===== config.mk =====
export PLATFORM = ihp-sg13g2
export DESIGN_NAME = ads1256_system_controller
export DESIGN_NICKNAME = d
export VERILOG_FILES = /design/src/rtl/spi_types_pkg.sv /design/src/rtl/ads1256_controller_fsm.sv /design/src/rtl/ads1256_system_controller.sv
export SDC_FILE = /design/constraint.sdc
export NUM_CORES = 1
export LEC_CHECK = 0
export BUFFER_PORTS_ARGS = -buffer_cell sg13g2_buf_2
export CELL_PAD_IN_SITES_DETAIL_PLACEMENT = 0
export CELL_PAD_IN_SITES_GLOBAL_PLACEMENT = 1
export CORE_MARGIN = 20
export CORE_UTILIZATION = 37
export DETAILED_ROUTE_END_ITERATION = 8
export PLACE_DENSITY_LB_ADDON = 0.1
export SLEW_MARGIN = 10
export SYNTH_ARGS = -nofsm -noshare
export SYNTH_HDL_FRONTEND = slang
export SYNTH_SLANG_ARGS = --single-unit

===== constraint.sdc =====
create_clock -name clock_i -period 1.26 [get_ports clock_i]
set_input_delay 0.126 -clock clock_i [delete_from_list [all_inputs] [get_ports clock_i]]
set_output_delay 0.126 -clock clock_i [all_outputs]
set_load 0.005 [all_outputs]

===== src/rtl/spi_types_pkg.sv =====
// Shared types and constants for the ADS1256 command sequencer.
//   routine_t : routine selector presented with a start request
//   step_t    : which command frame the sequencer is currently driving
//   CMD_*     : ADS1256 command opcodes
//   FRAME_*   : 24-bit SPI frames {cmd, arg1, arg2}
package spi_types_pkg;

  typedef enum logic [2:0] {
    ROUTINE_NONE       = 3'd0,
    ROUTINE_CALIBRATE  = 3'd1,
    ROUTINE_READBACK   = 3'd2,
    ROUTINE_SINGLE     = 3'd3,
    ROUTINE_CONTINUOUS = 3'd4,
    ROUTINE_ILLEGAL    = 3'd5
  } routine_t;

  typedef enum logic [3:0] {
    STEP_NONE        = 4'd0,
    STEP_SELFCAL     = 4'd1,
    STEP_RREG_STATUS = 4'd2,
    STEP_SYNC        = 4'd3,
    STEP_WAKEUP      = 4'd4,
    STEP_RDATA       = 4'd5,
    STEP_RDATAC      = 4'd6,
    STEP_SDATAC      = 4'd7,
    STEP_READ        = 4'd8
  } step_t;

  localparam logic [7:0] CMD_WAKEUP  = 8'h00;
  localparam logic [7:0] CMD_RDATA   = 8'h01;
  localparam logic [7:0] CMD_RDATAC  = 8'h03;
  localparam logic [7:0] CMD_SDATAC  = 8'h0F;
  localparam logic [7:0] CMD_RREG    = 8'h10;
  localparam logic [7:0] CMD_SELFCAL = 8'hF0;
  localparam logic [7:0] CMD_SYNC    = 8'hFC;

  localparam logic [3:0] REG_STATUS  = 4'h0;

  // RREG: first byte carries the register address, second byte is (count - 1)
  localparam logic [23:0] FRAME_NONE        = 24'h000000;
  localparam logic [23:0] FRAME_SELFCAL     = {CMD_SELFCAL, 16'h0000};
  localparam logic [23:0] FRAME_RREG_STATUS = {CMD_RREG | {4'h0, REG_STATUS}, 8'h00, 8'h00};
  localparam logic [23:0] FRAME_SYNC        = {CMD_SYNC, 16'h0000};
  localparam logic [23:0] FRAME_WAKEUP      = {CMD_WAKEUP, 16'h0000};
  localparam logic [23:0] FRAME_RDATA       = {CMD_RDATA, 16'h0000};
  localparam logic [23:0] FRAME_RDATAC      = {CMD_RDATAC, 16'h0000};
  localparam logic [23:0] FRAME_SDATAC      = {CMD_SDATAC, 16'h0000};
  // In RDATAC mode the host simply clocks out the sample with no opcode
  localparam logic [23:0] FRAME_READ        = 24'h000000;

  function automatic logic routine_valid(input routine_t r);
    return (r == ROUTINE_CALIBRATE) || (r == ROUTINE_READBACK) ||
           (r == ROUTINE_SINGLE)    || (r == ROUTINE_CONTINUOUS);
  endfunction

  function automatic logic [23:0] frame_of(input step_t s);
    case (s)
      STEP_SELFCAL:     return FRAME_SELFCAL;
      STEP_RREG_STATUS: return FRAME_RREG_STATUS;
      STEP_SYNC:        return FRAME_SYNC;
      STEP_WAKEUP:      return FRAME_WAKEUP;
      STEP_RDATA:       return FRAME_RDATA;
      STEP_RDATAC:      return FRAME_RDATAC;
      STEP_SDATAC:      return FRAME_SDATAC;
      STEP_READ:        return FRAME_READ;
      default:          return FRAME_NONE;
    endcase
  endfunction

endpackage


===== src/rtl/ads1256_controller_fsm.sv =====
// Routine sequencer FSM. Walks each routine as ISSUE/WAIT command steps and
// reports which command step is active; the top level turns that into a frame.
//   clock_i, reset_i     : clock, async active-high reset
//   start_i, routine_i   : routine request (sampled in IDLE only)
//   transaction_done_i   : SPI engine completion pulse
//   continuous_stop_i    : request to leave continuous mode
//   transaction_start_o  : one-cycle start pulse to the SPI engine
//   step_o               : active command step
//   done_o               : sticky routine-complete flag
module ads1256_controller_fsm
  import spi_types_pkg::*;
(
  input  logic     clock_i,
  input  logic     reset_i,
  input  logic     start_i,
  input  routine_t routine_i,
  input  logic     transaction_done_i,
  input  logic     continuous_stop_i,
  output logic     transaction_start_o,
  output step_t    step_o,
  output logic     done_o
);

  // The first command of every routine is issued from IDLE (Mealy), so only
  // later steps need an explicit ISSUE state.
  typedef enum logic [3:0] {
    IDLE              = 4'd0,
    SELFCAL_WAIT      = 4'd1,
    RREG_WAIT         = 4'd2,
    SYNC_WAIT         = 4'd3,
    WAKEUP_ISSUE      = 4'd4,
    WAKEUP_WAIT       = 4'd5,
    RDATA_ISSUE       = 4'd6,
    RDATA_WAIT        = 4'd7,
    RDATAC_WAIT       = 4'd8,
    CONTINUOUS_RDATAC = 4'd9,
    READ_WAIT         = 4'd10,
    SDATAC_ISSUE      = 4'd11,
    SDATAC_WAIT       = 4'd12
  } state_t;

  state_t   state, state_d;
  routine_t routine_q, routine_d;
  logic     stop_q, stop_d;
  logic     done_q, done_d;
  logic     stop_now;

  always_ff @(posedge clock_i or posedge reset_i) begin
    if (reset_i) begin
      state     <= IDLE;
      routine_q <= ROUTINE_NONE;
      stop_q    <= 1'b0;
      done_q    <= 1'b0;
    end else begin
      state     <= state_d;
      routine_q <= routine_d;
      stop_q    <= stop_d;
      done_q    <= done_d;
    end
  end

  // A stop arriving in the same cycle as a read's completion still counts
  assign stop_now = stop_q || continuous_stop_i;

  always_comb begin
    state_d             = state;
    routine_d           = routine_q;
    stop_d              = stop_q;
    done_d              = done_q;
    transaction_start_o = 1'b0;
    step_o              = STEP_NONE;

    if (continuous_stop_i && (routine_q == ROUTINE_CONTINUOUS) &&
        ((state == RDATAC_WAIT) || (state == CONTINUOUS_RDATAC) || (state == READ_WAIT)))
      stop_d = 1'b1;

    case (state)
      IDLE: begin
        if (start_i) begin
          if (routine_valid(routine_i)) begin
            transaction_start_o = 1'b1;
            routine_d           = routine_i;
            done_d              = 1'b0;
            stop_d              = 1'b0;
            case (routine_i)
              ROUTINE_CALIBRATE: begin step_o = STEP_SELFCAL;     state_d = SELFCAL_WAIT; end
              ROUTINE_READBACK:  begin step_o = STEP_RREG_STATUS; state_d = RREG_WAIT;    end
              ROUTINE_SINGLE:    begin step_o = STEP_SYNC;        state_d = SYNC_WAIT;    end
              default:           begin step_o = STEP_RDATAC;      state_d = RDATAC_WAIT;  end
            endcase
          end else begin
            // Unsupported routine: report completion without touching the bus
            done_d = 1'b1;
          end
        end
      end
      SELFCAL_WAIT: begin
        step_o = STEP_SELFCAL;
        if (transaction_done_i) begin state_d = IDLE; done_d = 1'b1; end
      end
      RREG_WAIT: begin
        step_o = STEP_RREG_STATUS;
        if (transaction_done_i) begin state_d = IDLE; done_d = 1'b1; end
      end
      SYNC_WAIT: begin
        step_o = STEP_SYNC;
        if (transaction_done_i) state_d = WAKEUP_ISSUE;
      end
      WAKEUP_ISSUE: begin
        step_o              = STEP_WAKEUP;
        transaction_start_o = 1'b1;
        state_d             = WAKEUP_WAIT;
      end
      WAKEUP_WAIT: begin
        step_o = STEP_WAKEUP;
        if (transaction_done_i) state_d = RDATA_ISSUE;
      end
      RDATA_ISSUE: begin
        step_o              = STEP_RDATA;
        transaction_start_o = 1'b1;
        state_d             = RDATA_WAIT;
      end
      RDATA_WAIT: begin
        step_o = STEP_RDATA;
        if (transaction_done_i) begin state_d = IDLE; done_d = 1'b1; end
      end
      RDATAC_WAIT: begin
        step_o = STEP_RDATAC;
        if (transaction_done_i) state_d = stop_now ? SDATAC_ISSUE : CONTINUOUS_RDATAC;
      end
      CONTINUOUS_RDATAC: begin
        step_o              = STEP_READ;
        transaction_start_o = 1'b1;
        state_d             = READ_WAIT;
      end
      READ_WAIT: begin
        // The in-flight read always finishes before leaving continuous mode
        step_o = STEP_READ;
        if (transaction_done_i) state_d = stop_now ? SDATAC_ISSUE : CONTINUOUS_RDATAC;
      end
      SDATAC_ISSUE: begin
        step_o              = STEP_SDATAC;
        transaction_start_o = 1'b1;
        state_d             = SDATAC_WAIT;
      end
      SDATAC_WAIT: begin
        step_o = STEP_SDATAC;
        if (transaction_done_i) begin state_d = IDLE; done_d = 1'b1; end
      end
      default: state_d = IDLE;
    endcase
  end

  assign done_o = done_q;

endmodule


===== src/rtl/ads1256_system_controller.sv =====
// ADS1256 system controller top. Runs calibrate / readback / single /
// continuous routines as ordered SPI command transactions.
//   clock_i, reset_i    : clock, async active-high reset
//   start_i, routine_i  : routine request
//   transaction_done_i  : SPI engine completion pulse
//   continuous_stop_i   : leave continuous mode
//   transaction_start_o : start pulse to SPI engine
//   command_o           : 24-bit frame {cmd, arg1, arg2}
//   done_o              : sticky routine-complete flag
module ads1256_system_controller
  import spi_types_pkg::*;
(
  input  logic        clock_i,
  input  logic        reset_i,
  input  logic        start_i,
  input  routine_t    routine_i,
  input  logic        transaction_done_i,
  input  logic        continuous_stop_i,
  output logic        transaction_start_o,
  output logic [23:0] command_o,
  output logic        done_o
);

  step_t step;

  ads1256_controller_fsm FSM (
    .clock_i             (clock_i),
    .reset_i             (reset_i),
    .start_i             (start_i),
    .routine_i           (routine_i),
    .transaction_done_i  (transaction_done_i),
    .continuous_stop_i   (continuous_stop_i),
    .transaction_start_o (transaction_start_o),
    .step_o              (step),
    .done_o              (done_o)
  );

  assign command_o = frame_of(step);

endmodule


==> results of run 1 <==
==> what timing repair did <==
| action | CTS | global route |
|---|---|---|
| endpoints found under the setup margin | 2 | 5 |
| pin swaps | 1 | 3 |
| gates resized for setup | 0 | 8 |
==> cells in the final DEF, fill, tap and decap left out <==
master     n
a21o_1     2
a21oi_1   10
a221oi_1   2
a22oi_1    6
and2_1     2
and2_2     1
buf_1     12
buf_2     21
buf_8      1
dfrbpq_1   5
dfrbpq_2   4
inv_1     10
mux2_1     1
nand2_1   10
nand2b_1   5
nand3_1    2
nand3b_1   1
nor2_1     9
nor2b_1    5
nor3_1     4
nor4_1     1
nor4_2     1
o21ai_1   21
or2_1      2
or3_1      1
tielo     16
xnor2_1    2
==> per-layer routing <==
layer | track usage, % | wire (um) | vias up | share of wire, %
Metal5 | 0 | 0 | - | 0
Metal4 | 0 | 35 | 0 | 1.0
Metal3 | 7.27 | 1700 | 12 | 50
Metal2 | 10.3 | 1650 | 400 | 49
Metal1 | - | - | 472 | -
==> registers in the layout (all words and copies together) (netlist names) <==
| signal | count |
|---|---|
| FSM.stop_q | 1 |
| FSM.routine_q | 3 |
| FSM.done_o | 1 |
| FSM.state | 4 |
==> cell families after synthesis <==
family,count (synthesis)
buffers and inverters,35
DFF,9
muxes,1
other,1
and+or+nand+nor,44
xor gates and xnor gates,2
AOI/OAI and AO/OA,41
==> final timing paths <==
check | from | endpoint | slack, ns | cells past startpoint
worst min register to register | FSM.routine_q[2] | FSM.routine_q[2] | 0.32 | 2
worst max-delay path | FSM.state[1] | command_o[16] | 0.08 | 7
max in group asynchronous | reset_i | FSM.state[0] | 0.81 | 3
min in group asynchronous | reset_i | FSM.state[3] | 0.19 | 2
worst min-delay path | routine_i[2] | FSM.routine_q[0] | 0.17 | 2
worst max register to register | FSM.state[3] | FSM.stop_q | 0.20 | 6
==> cell type report <==
type,instances,share of cell area (%)
Multi-Input combinational cell,88,47.6
Sequential cell,9,25.5
Timing Repair Buffer,31,15.6
Tie cell,16,6.61
Inverter,9,2.79
Clock buffer,3,1.55
Clock inverter,1,0.310
==> worst max-delay path, delay by kind of cell (launching register included) <==
kind,cells,cell delay (ns)
compound gates,1,0.20
buf+inv,2,0.17
flops,1,0.23
simple gates,4,0.28
==> cells in the mapped netlist (2+ instances only) <==
library cell	number
buf_1	22
or2_1	2
a21oi_1	10
o21ai_1	21
xnor2_1	2
inv_1	9
nand3_1	2
nand2_1	10
nor3_1	4
nor2b_1	5
nand2b_1	5
a22oi_1	6
nor2_1	9
a21o_1	2
and2_1	3
a221oi_1	2
dfrbpq_1	9
buf_8	3
==> power groups by stage <==
stage	sequential (W)	combinational, W	clock (W)
final	0.000612	0.000845	0.000112
after global routing	0.000630	0.000946	0.000118
after CTS	0.000600	0.000822	0.000110
after detailed placement	0.000604	0.000821	0
after global placement	0.000602	0.000825	0
after floorplan	0.000568	0.000628	0
==> metrics by stage <==
| stage | total power [W] | area (sq um) |
|---|---|---|
| 2_1_floorplan | 0.00120 | 1690 |
| 3_3_place_gp | 0.00143 | 1700 |
| 3_5_place_dp | 0.00142 | 1700 |
| 4_1_cts | 0.00153 | 1730 |
| 5_1_grt | 0.00169 | 1760 |
| 6_report | 0.00157 | 1760 |
==> flow_summary.json, run 1 <==
{
  "antenna_found_initial": 0,
  "io_buffer_count": 17,
  "die_w_um": 105,
  "syn_inst": 133,
  "dieArea_sq_um": 11100,
  "cts_tree": "built",
  "drtIter0Drc": 41,
  "synth-xor-area-share_pct": 1.84,
  "cp-end-kind": "output pin",
  "hold_viol_final": 0,
  "finalSetupTns_ns": 0,
  "clkSlewWorstSetupHoldPaths_ns": 0.05,
  "slowest_stage": "dfrbpq_2",
  "irDropWorstVdd_uv": 3700,
  "drc": 0,
  "finalCriticalPeriod_ns": 1.18,
  "sw_frac_of_total_pct": 37.6,
  "place_ws_ns": 0.171,
  "dr.pass1.iters": 4,
  "via_per_inst": 5.63,
  "fin_ws_ns": 0.0791,
  "io_pins": 34,
  "post-cts-setup-buffer-count": 0,
  "period_share_pct": 93.7,
  "gp_congestion": 0.534,
  "cts_buffers": 3,
  "die_h_um": 105,
  "ant_nets": 0,
  "slew_headroom_pct": 91.9,
  "final_cells": 157,
  "layout.nets": 166,
  "power.leakage_nw": 142,
  "critical_path_required_ns": 1.13,
  "start_util_pct": 40.2,
  "synth_ff_type": "dfrbpq_1",
  "cts_num_sinks": 9,
  "cts_buffer_depth": 2,
  "nWellTaps": 0,
  "design.core.area_sq_um": 3920,
  "synth_mux_area_share_pct": 1.15,
  "cp_cell_sequence": "buf_8, nor2_1, nand2_1, nand3_1, a221oi_1, nor2b_1, buf_2",
  "powerDensity_nw_per_um2": 893,
  "synth_comb_area_leader": "compound AO/OA/AOI/OAI gates",
  "cts.hold.buffers_added": 0,
  "track_usage_pct": 4.29,
  "synthSimpleGateAreaFrac_pct": 24.5,
  "setup_viol": 0,
  "clk_latency_ns": 0.16,
  "multi_input_area_sq_um": 836,
  "dp_hpwl_um": 2830,
  "num_rows": 16,
  "ys_seq_elements": 9,
  "num_vias": 884,
  "clock-skew-final_ns": 0.000610,
  "synth_compound_area_share_pct": 25.4,
  "worst_setup_path_start_kind": "flip-flop",
  "hold_path_class": "input port to flip-flop",
  "cts_root_buffer": "buf_2",
  "synth_top_area_cell": "dfrbpq_1",
  "antenna_cells": 0,
  "pwr-share-seq_pct": 39.0,
  "fill_cells": 250,
  "internal-power_w": 0.000979,
  "synth.top_cell.area_share_pct": 28.0,
  "whs_ns": 0.171,
  "combPwrFrac_pct": 53.8,
  "grt_max_degree": 9,
  "arrival_ns": 1.05,
  "syn_area_per_cell_sq_um": 11.9,
  "synth_cell_types": 25,
  "grt_pass1_wl_um": 5260,
  "p_switching_w": 0.000590,
  "area_delta_synth_final_pct": 11.4,
  "placed_cells": 153,
  "cp_slowest_stage_delay_ns": 0.23,
  "clock_power_share_pct": 7.1,
  "seq_area_sq_um": 448,
  "grt_pass1_vias": 862,
  "worstMarginPinSlew_ns": 0.203,
  "crit_fanout": 8,
  "fin_util_pct": 44.8,
  "worstSetupPathType": "flip-flop to output pin",
  "drive_gt1_share_pct": 17.8,
  "grt-ovfl-total": 0,
  "ys_warn_count": 1,
  "wl_per_cell_um": 21.6,
  "synth_area_leaders": "dfrbpq_1 28%, o21ai_1 12%, buf_1 10%",
  "status": "completed",
  "totalWireLength_um": 3390,
  "cts.htree.levels": 1,
  "slew_viol_final": 0,
  "ys_seq_area_share_pct": 28.0,
  "netlist_area_sq_um": 1580,
  "maxCapViolations": 0,
  "drv_fanout": 0,
  "fmax_mhz": 847
}
No activity file was read; power rests on OpenSTA's default activity.
==> run 2, diff against run 1 <==
SKIP_LAST_GASP = 1   (was default)
SYNTH_HIERARCHICAL = 1   (was default)
==> run 2 against run 1 <==
  * Power rose by 19%
  * Register-to-register slack got worse by 0.04 ns
  * Sequential cell count unchanged
  * Non-clock buffer count is 13 higher
  * The flow now finishes with violations (setup timing)
  * Synthesized cell count did not move
  * First-iteration DRC count increased by 90%
  * Via count is 4.1% higher
==> flow_summary.json, run 2 <==
{
  "status": "finished with violations",
  "p_total_w": 0.00187,
  "critical_path_buf_inv_count": 2,
  "largest_reg_flops": 4,
  "top_register": "FSM/state",
  "wl_per_cell_um": 21.7,
  "grt_pass1_wl_um": 5700,
  "netlist_top_cells_count": "23 x buf_1, 16 x o21ai_1, 12 x nor2_1",
  "crit_fanout": 4,
  "critical-path-top-delay-family": "simple AND/OR/NAND/NOR gates",
  "clkSlewWorstSetupHoldPaths_ns": 0.06,
  "antenna_found_initial": 0,
  "die_h_um": 105,
  "totalWireLength_um": 3700,
  "drv_fanout": 0,
  "violations": "setup timing",
  "worstSetupPathType": "flip-flop to output pin",
  "dr_wl_metal3_um": 1640,
  "slew_viol_final": 0,
  "gp_congestion": 0.544,
  "worst_setup_path_start_kind": "flip-flop",
  "drc": 0,
  "synth.top_cell.area_share_pct": 28.4,
  "final_cells": 171,
  "pwr-share-seq_pct": 31.6,
  "grt_pass1_vias": 969,
  "power.leakage_nw": 127,
  "io_buffer_count": 17,
  "postPlaceCellArea_sq_um": 1760,
  "cts_num_sinks": 9,
  "clk_latency_ns": 0.16,
  "track_usage_pct": 4.70,
  "finalCriticalPeriod_ns": 1.31,
  "slew_headroom_pct": 91.6,
  "clock_power_share_pct": 6.1,
  "internal-power_w": 0.00115,
  "cts_tree": "built",
  "combPwrFrac_pct": 62.3,
  "grt-ovfl-total": 0,
  "ys_seq_elements": 9,
  "via_per_inst": 5.38,
  "cp_num_cells": 7,
  "final_common_cell": "buf_2",
  "synth_area_leaders": "dfrbpq_1 28%, buf_1 11%, o21ai_1 9.3%",
  "wl_metal2_um": 2000,
  "num_rows": 16,
  "hold_path_class": "input port to flip-flop",
  "clock-skew-final_ns": 0.00370,
  "start_util_pct": 39.9,
  "r2r_slack_ns": 0.16,
  "die_w_um": 105,
  "maxCapViolations": 0,
  "p_switching_w": 0.000718,
  "critical_path_required_ns": 1.13,
  "syn_inst": 133,
  "drive_gt1_share_pct": 25.1,
  "drtIter0Drc": 78,
  "period_share_pct": 104,
  "cts_buffer_depth": 2,
  "placed_cells": 159,
  "nWellTaps": 0,
  "cp_slowest_stage_delay_ns": 0.22,
  "top_layer": "Metal4",
  "area_delta_synth_final_pct": 24.1,
  "sw_frac_of_total_pct": 38.4,
  "arrival_ns": 1.19,
  "grt_max_degree": 9,
  "antenna_cells": 0,
  "netlist_area_sq_um": 1550,
  "hold_viol_final": 0,
  "worstMarginPinSlew_ns": 0.211,
  "grt_setup_unrepaired": "yes",
  "slowest_stage": "nor4_2",
  "synth_cell_types": 27,
  "design.core.area_sq_um": 3890,
  "final_area_sq_um": 1930,
  "metal4_length_um": 60,
  "cts.hold.buffers_added": 0,
  "num_vias": 920,
  "reg2reg_depth": 6,
  "dieArea_sq_um": 11000,
  "fin_util_pct": 49.5,
  "irDropWorstVdd_uv": 5390,
  "cts_root_buffer": "buf_2",
  "io_pins": 34,
  "whs_ns": 0.151,
  "most-common-layout-cells": "27 x buf_2, 18 x buf_1, 16 x o21ai_1, 16 x tielo, 10 x nor2_1",
  "cts.htree.levels": 1,
  "setup_viol": 8,
  "dr.pass1.iters": 4,
  "synth_ff_type": "dfrbpq_1",
  "top_regs": "FSM/state x4, FSM/routine_q x3",
  "layout.nets": 180,
  "synth_top_area_cell": "dfrbpq_1",
  "fin_ws_ns": -0.0520,
  "cp_cell_sequence": "nor4_2, and2_1, nand3_1, o21ai_1, inv_2, nor3_1, buf_2",
  "cp-end-kind": "output pin",
  "syn_area_per_cell_sq_um": 11.7,
  "yosys.cell_count.top_type": "buf_1",
  "ys_seq_area_share_pct": 28.4,
  "ys_warn_count": 4,
  "dp_hpwl_um": 3000,
  "fmax_mhz": 762,
  "powerDensity_nw_per_um2": 971,
  "cts_buffers": 3,
  "ant_nets": 0,
  "min_path_cells": 2
}
==> run 2: cell types whose count changed after synthesis, sizes merged, moves of 3 or more <==
cell / change
nor2: +3
a21o: +3
nor3: +3
and2: +3
a22oi: -3
a21oi: -5
o21ai: -5
nand3: +3
==> run 2: per-stage QoR <==
| stage | worst slack [ns] | TNS (ns) |
|---|---|---|
| after floorplan | 0.134 | 0 |
| after global placement | 0.0934 | 0 |
| after detailed placement | 0.0554 | 0 |
| after CTS | -0.0605 | -0.372 |
| after global routing | -0.153 | -1.04 |
| final | -0.0520 | -0.300 |
==> run 2: power by group through the flow <==
| stage | Sequential, W | Clock, W | Combinational, W |
|---|---|---|---|
| 2_1_floorplan | 0.000584 | 0 | 0.000694 |
| 3_3_place_gp | 0.000591 | 0 | 0.00100 |
| 3_5_place_dp | 0.000594 | 0 | 0.00101 |
| 4_1_cts | 0.000592 | 0.000115 | 0.00106 |
| 5_1_grt | 0.000602 | 0.000124 | 0.00129 |
| 6_report | 0.000592 | 0.000113 | 0.00116 |
==> run 2: final timing paths <==
path                                  start                to
max                            FSM/state[2]     command_o[17]
min                            routine_i[2]  FSM/routine_q[0]
max reg2reg                    FSM/state[0]        FSM/stop_q
min reg2reg                FSM/routine_q[2]  FSM/routine_q[2]
max in group asynchronous           reset_i      FSM/state[0]
min in group asynchronous           reset_i      FSM/state[2]
==> run 2: per-layer routing <==
layer	vias up	track usage, %
Metal1	496	-
Metal2	406	11.9
Metal3	18	7.47
Metal4	0	0
Metal5	-	0
==> run 2: layout make-up <==
class,instances,area (sq um)
Sequential cell,9,445
Clock inverter,1,5.44
Fill cell,254,1960
Tie cell,16,116
Inverter,8,45.4
Clock buffer,3,27.2
Multi-Input combinational cell,90,911
Timing Repair Buffer,44,377
==> run 2: repair_timing <==
item / CTS / global route
resized for setup: 7 / 14
endpoints found under the setup margin: 8 / 9
pin swaps: 4 / 6
setup buffers: 5 / 3
gates cloned: 0 / 0
==> run 2: cell families (layout without fill, tap and decap cells) <==
kind of cell / Yosys count / after routing / share of synthesized area [%]
AO/OA/AOI/OAI: 31 / 31 / 20.3
XOR/XNOR: 1 / 1 / 0.935
buffers and inverters: 33 / 56 / 15.7
flip-flops: 9 / 9 / 28.4
multiplexers: 1 / 1 / 1.17
other: 1 / 16 / 0.467
AND/OR/NAND/NOR: 57 / 57 / 33.1
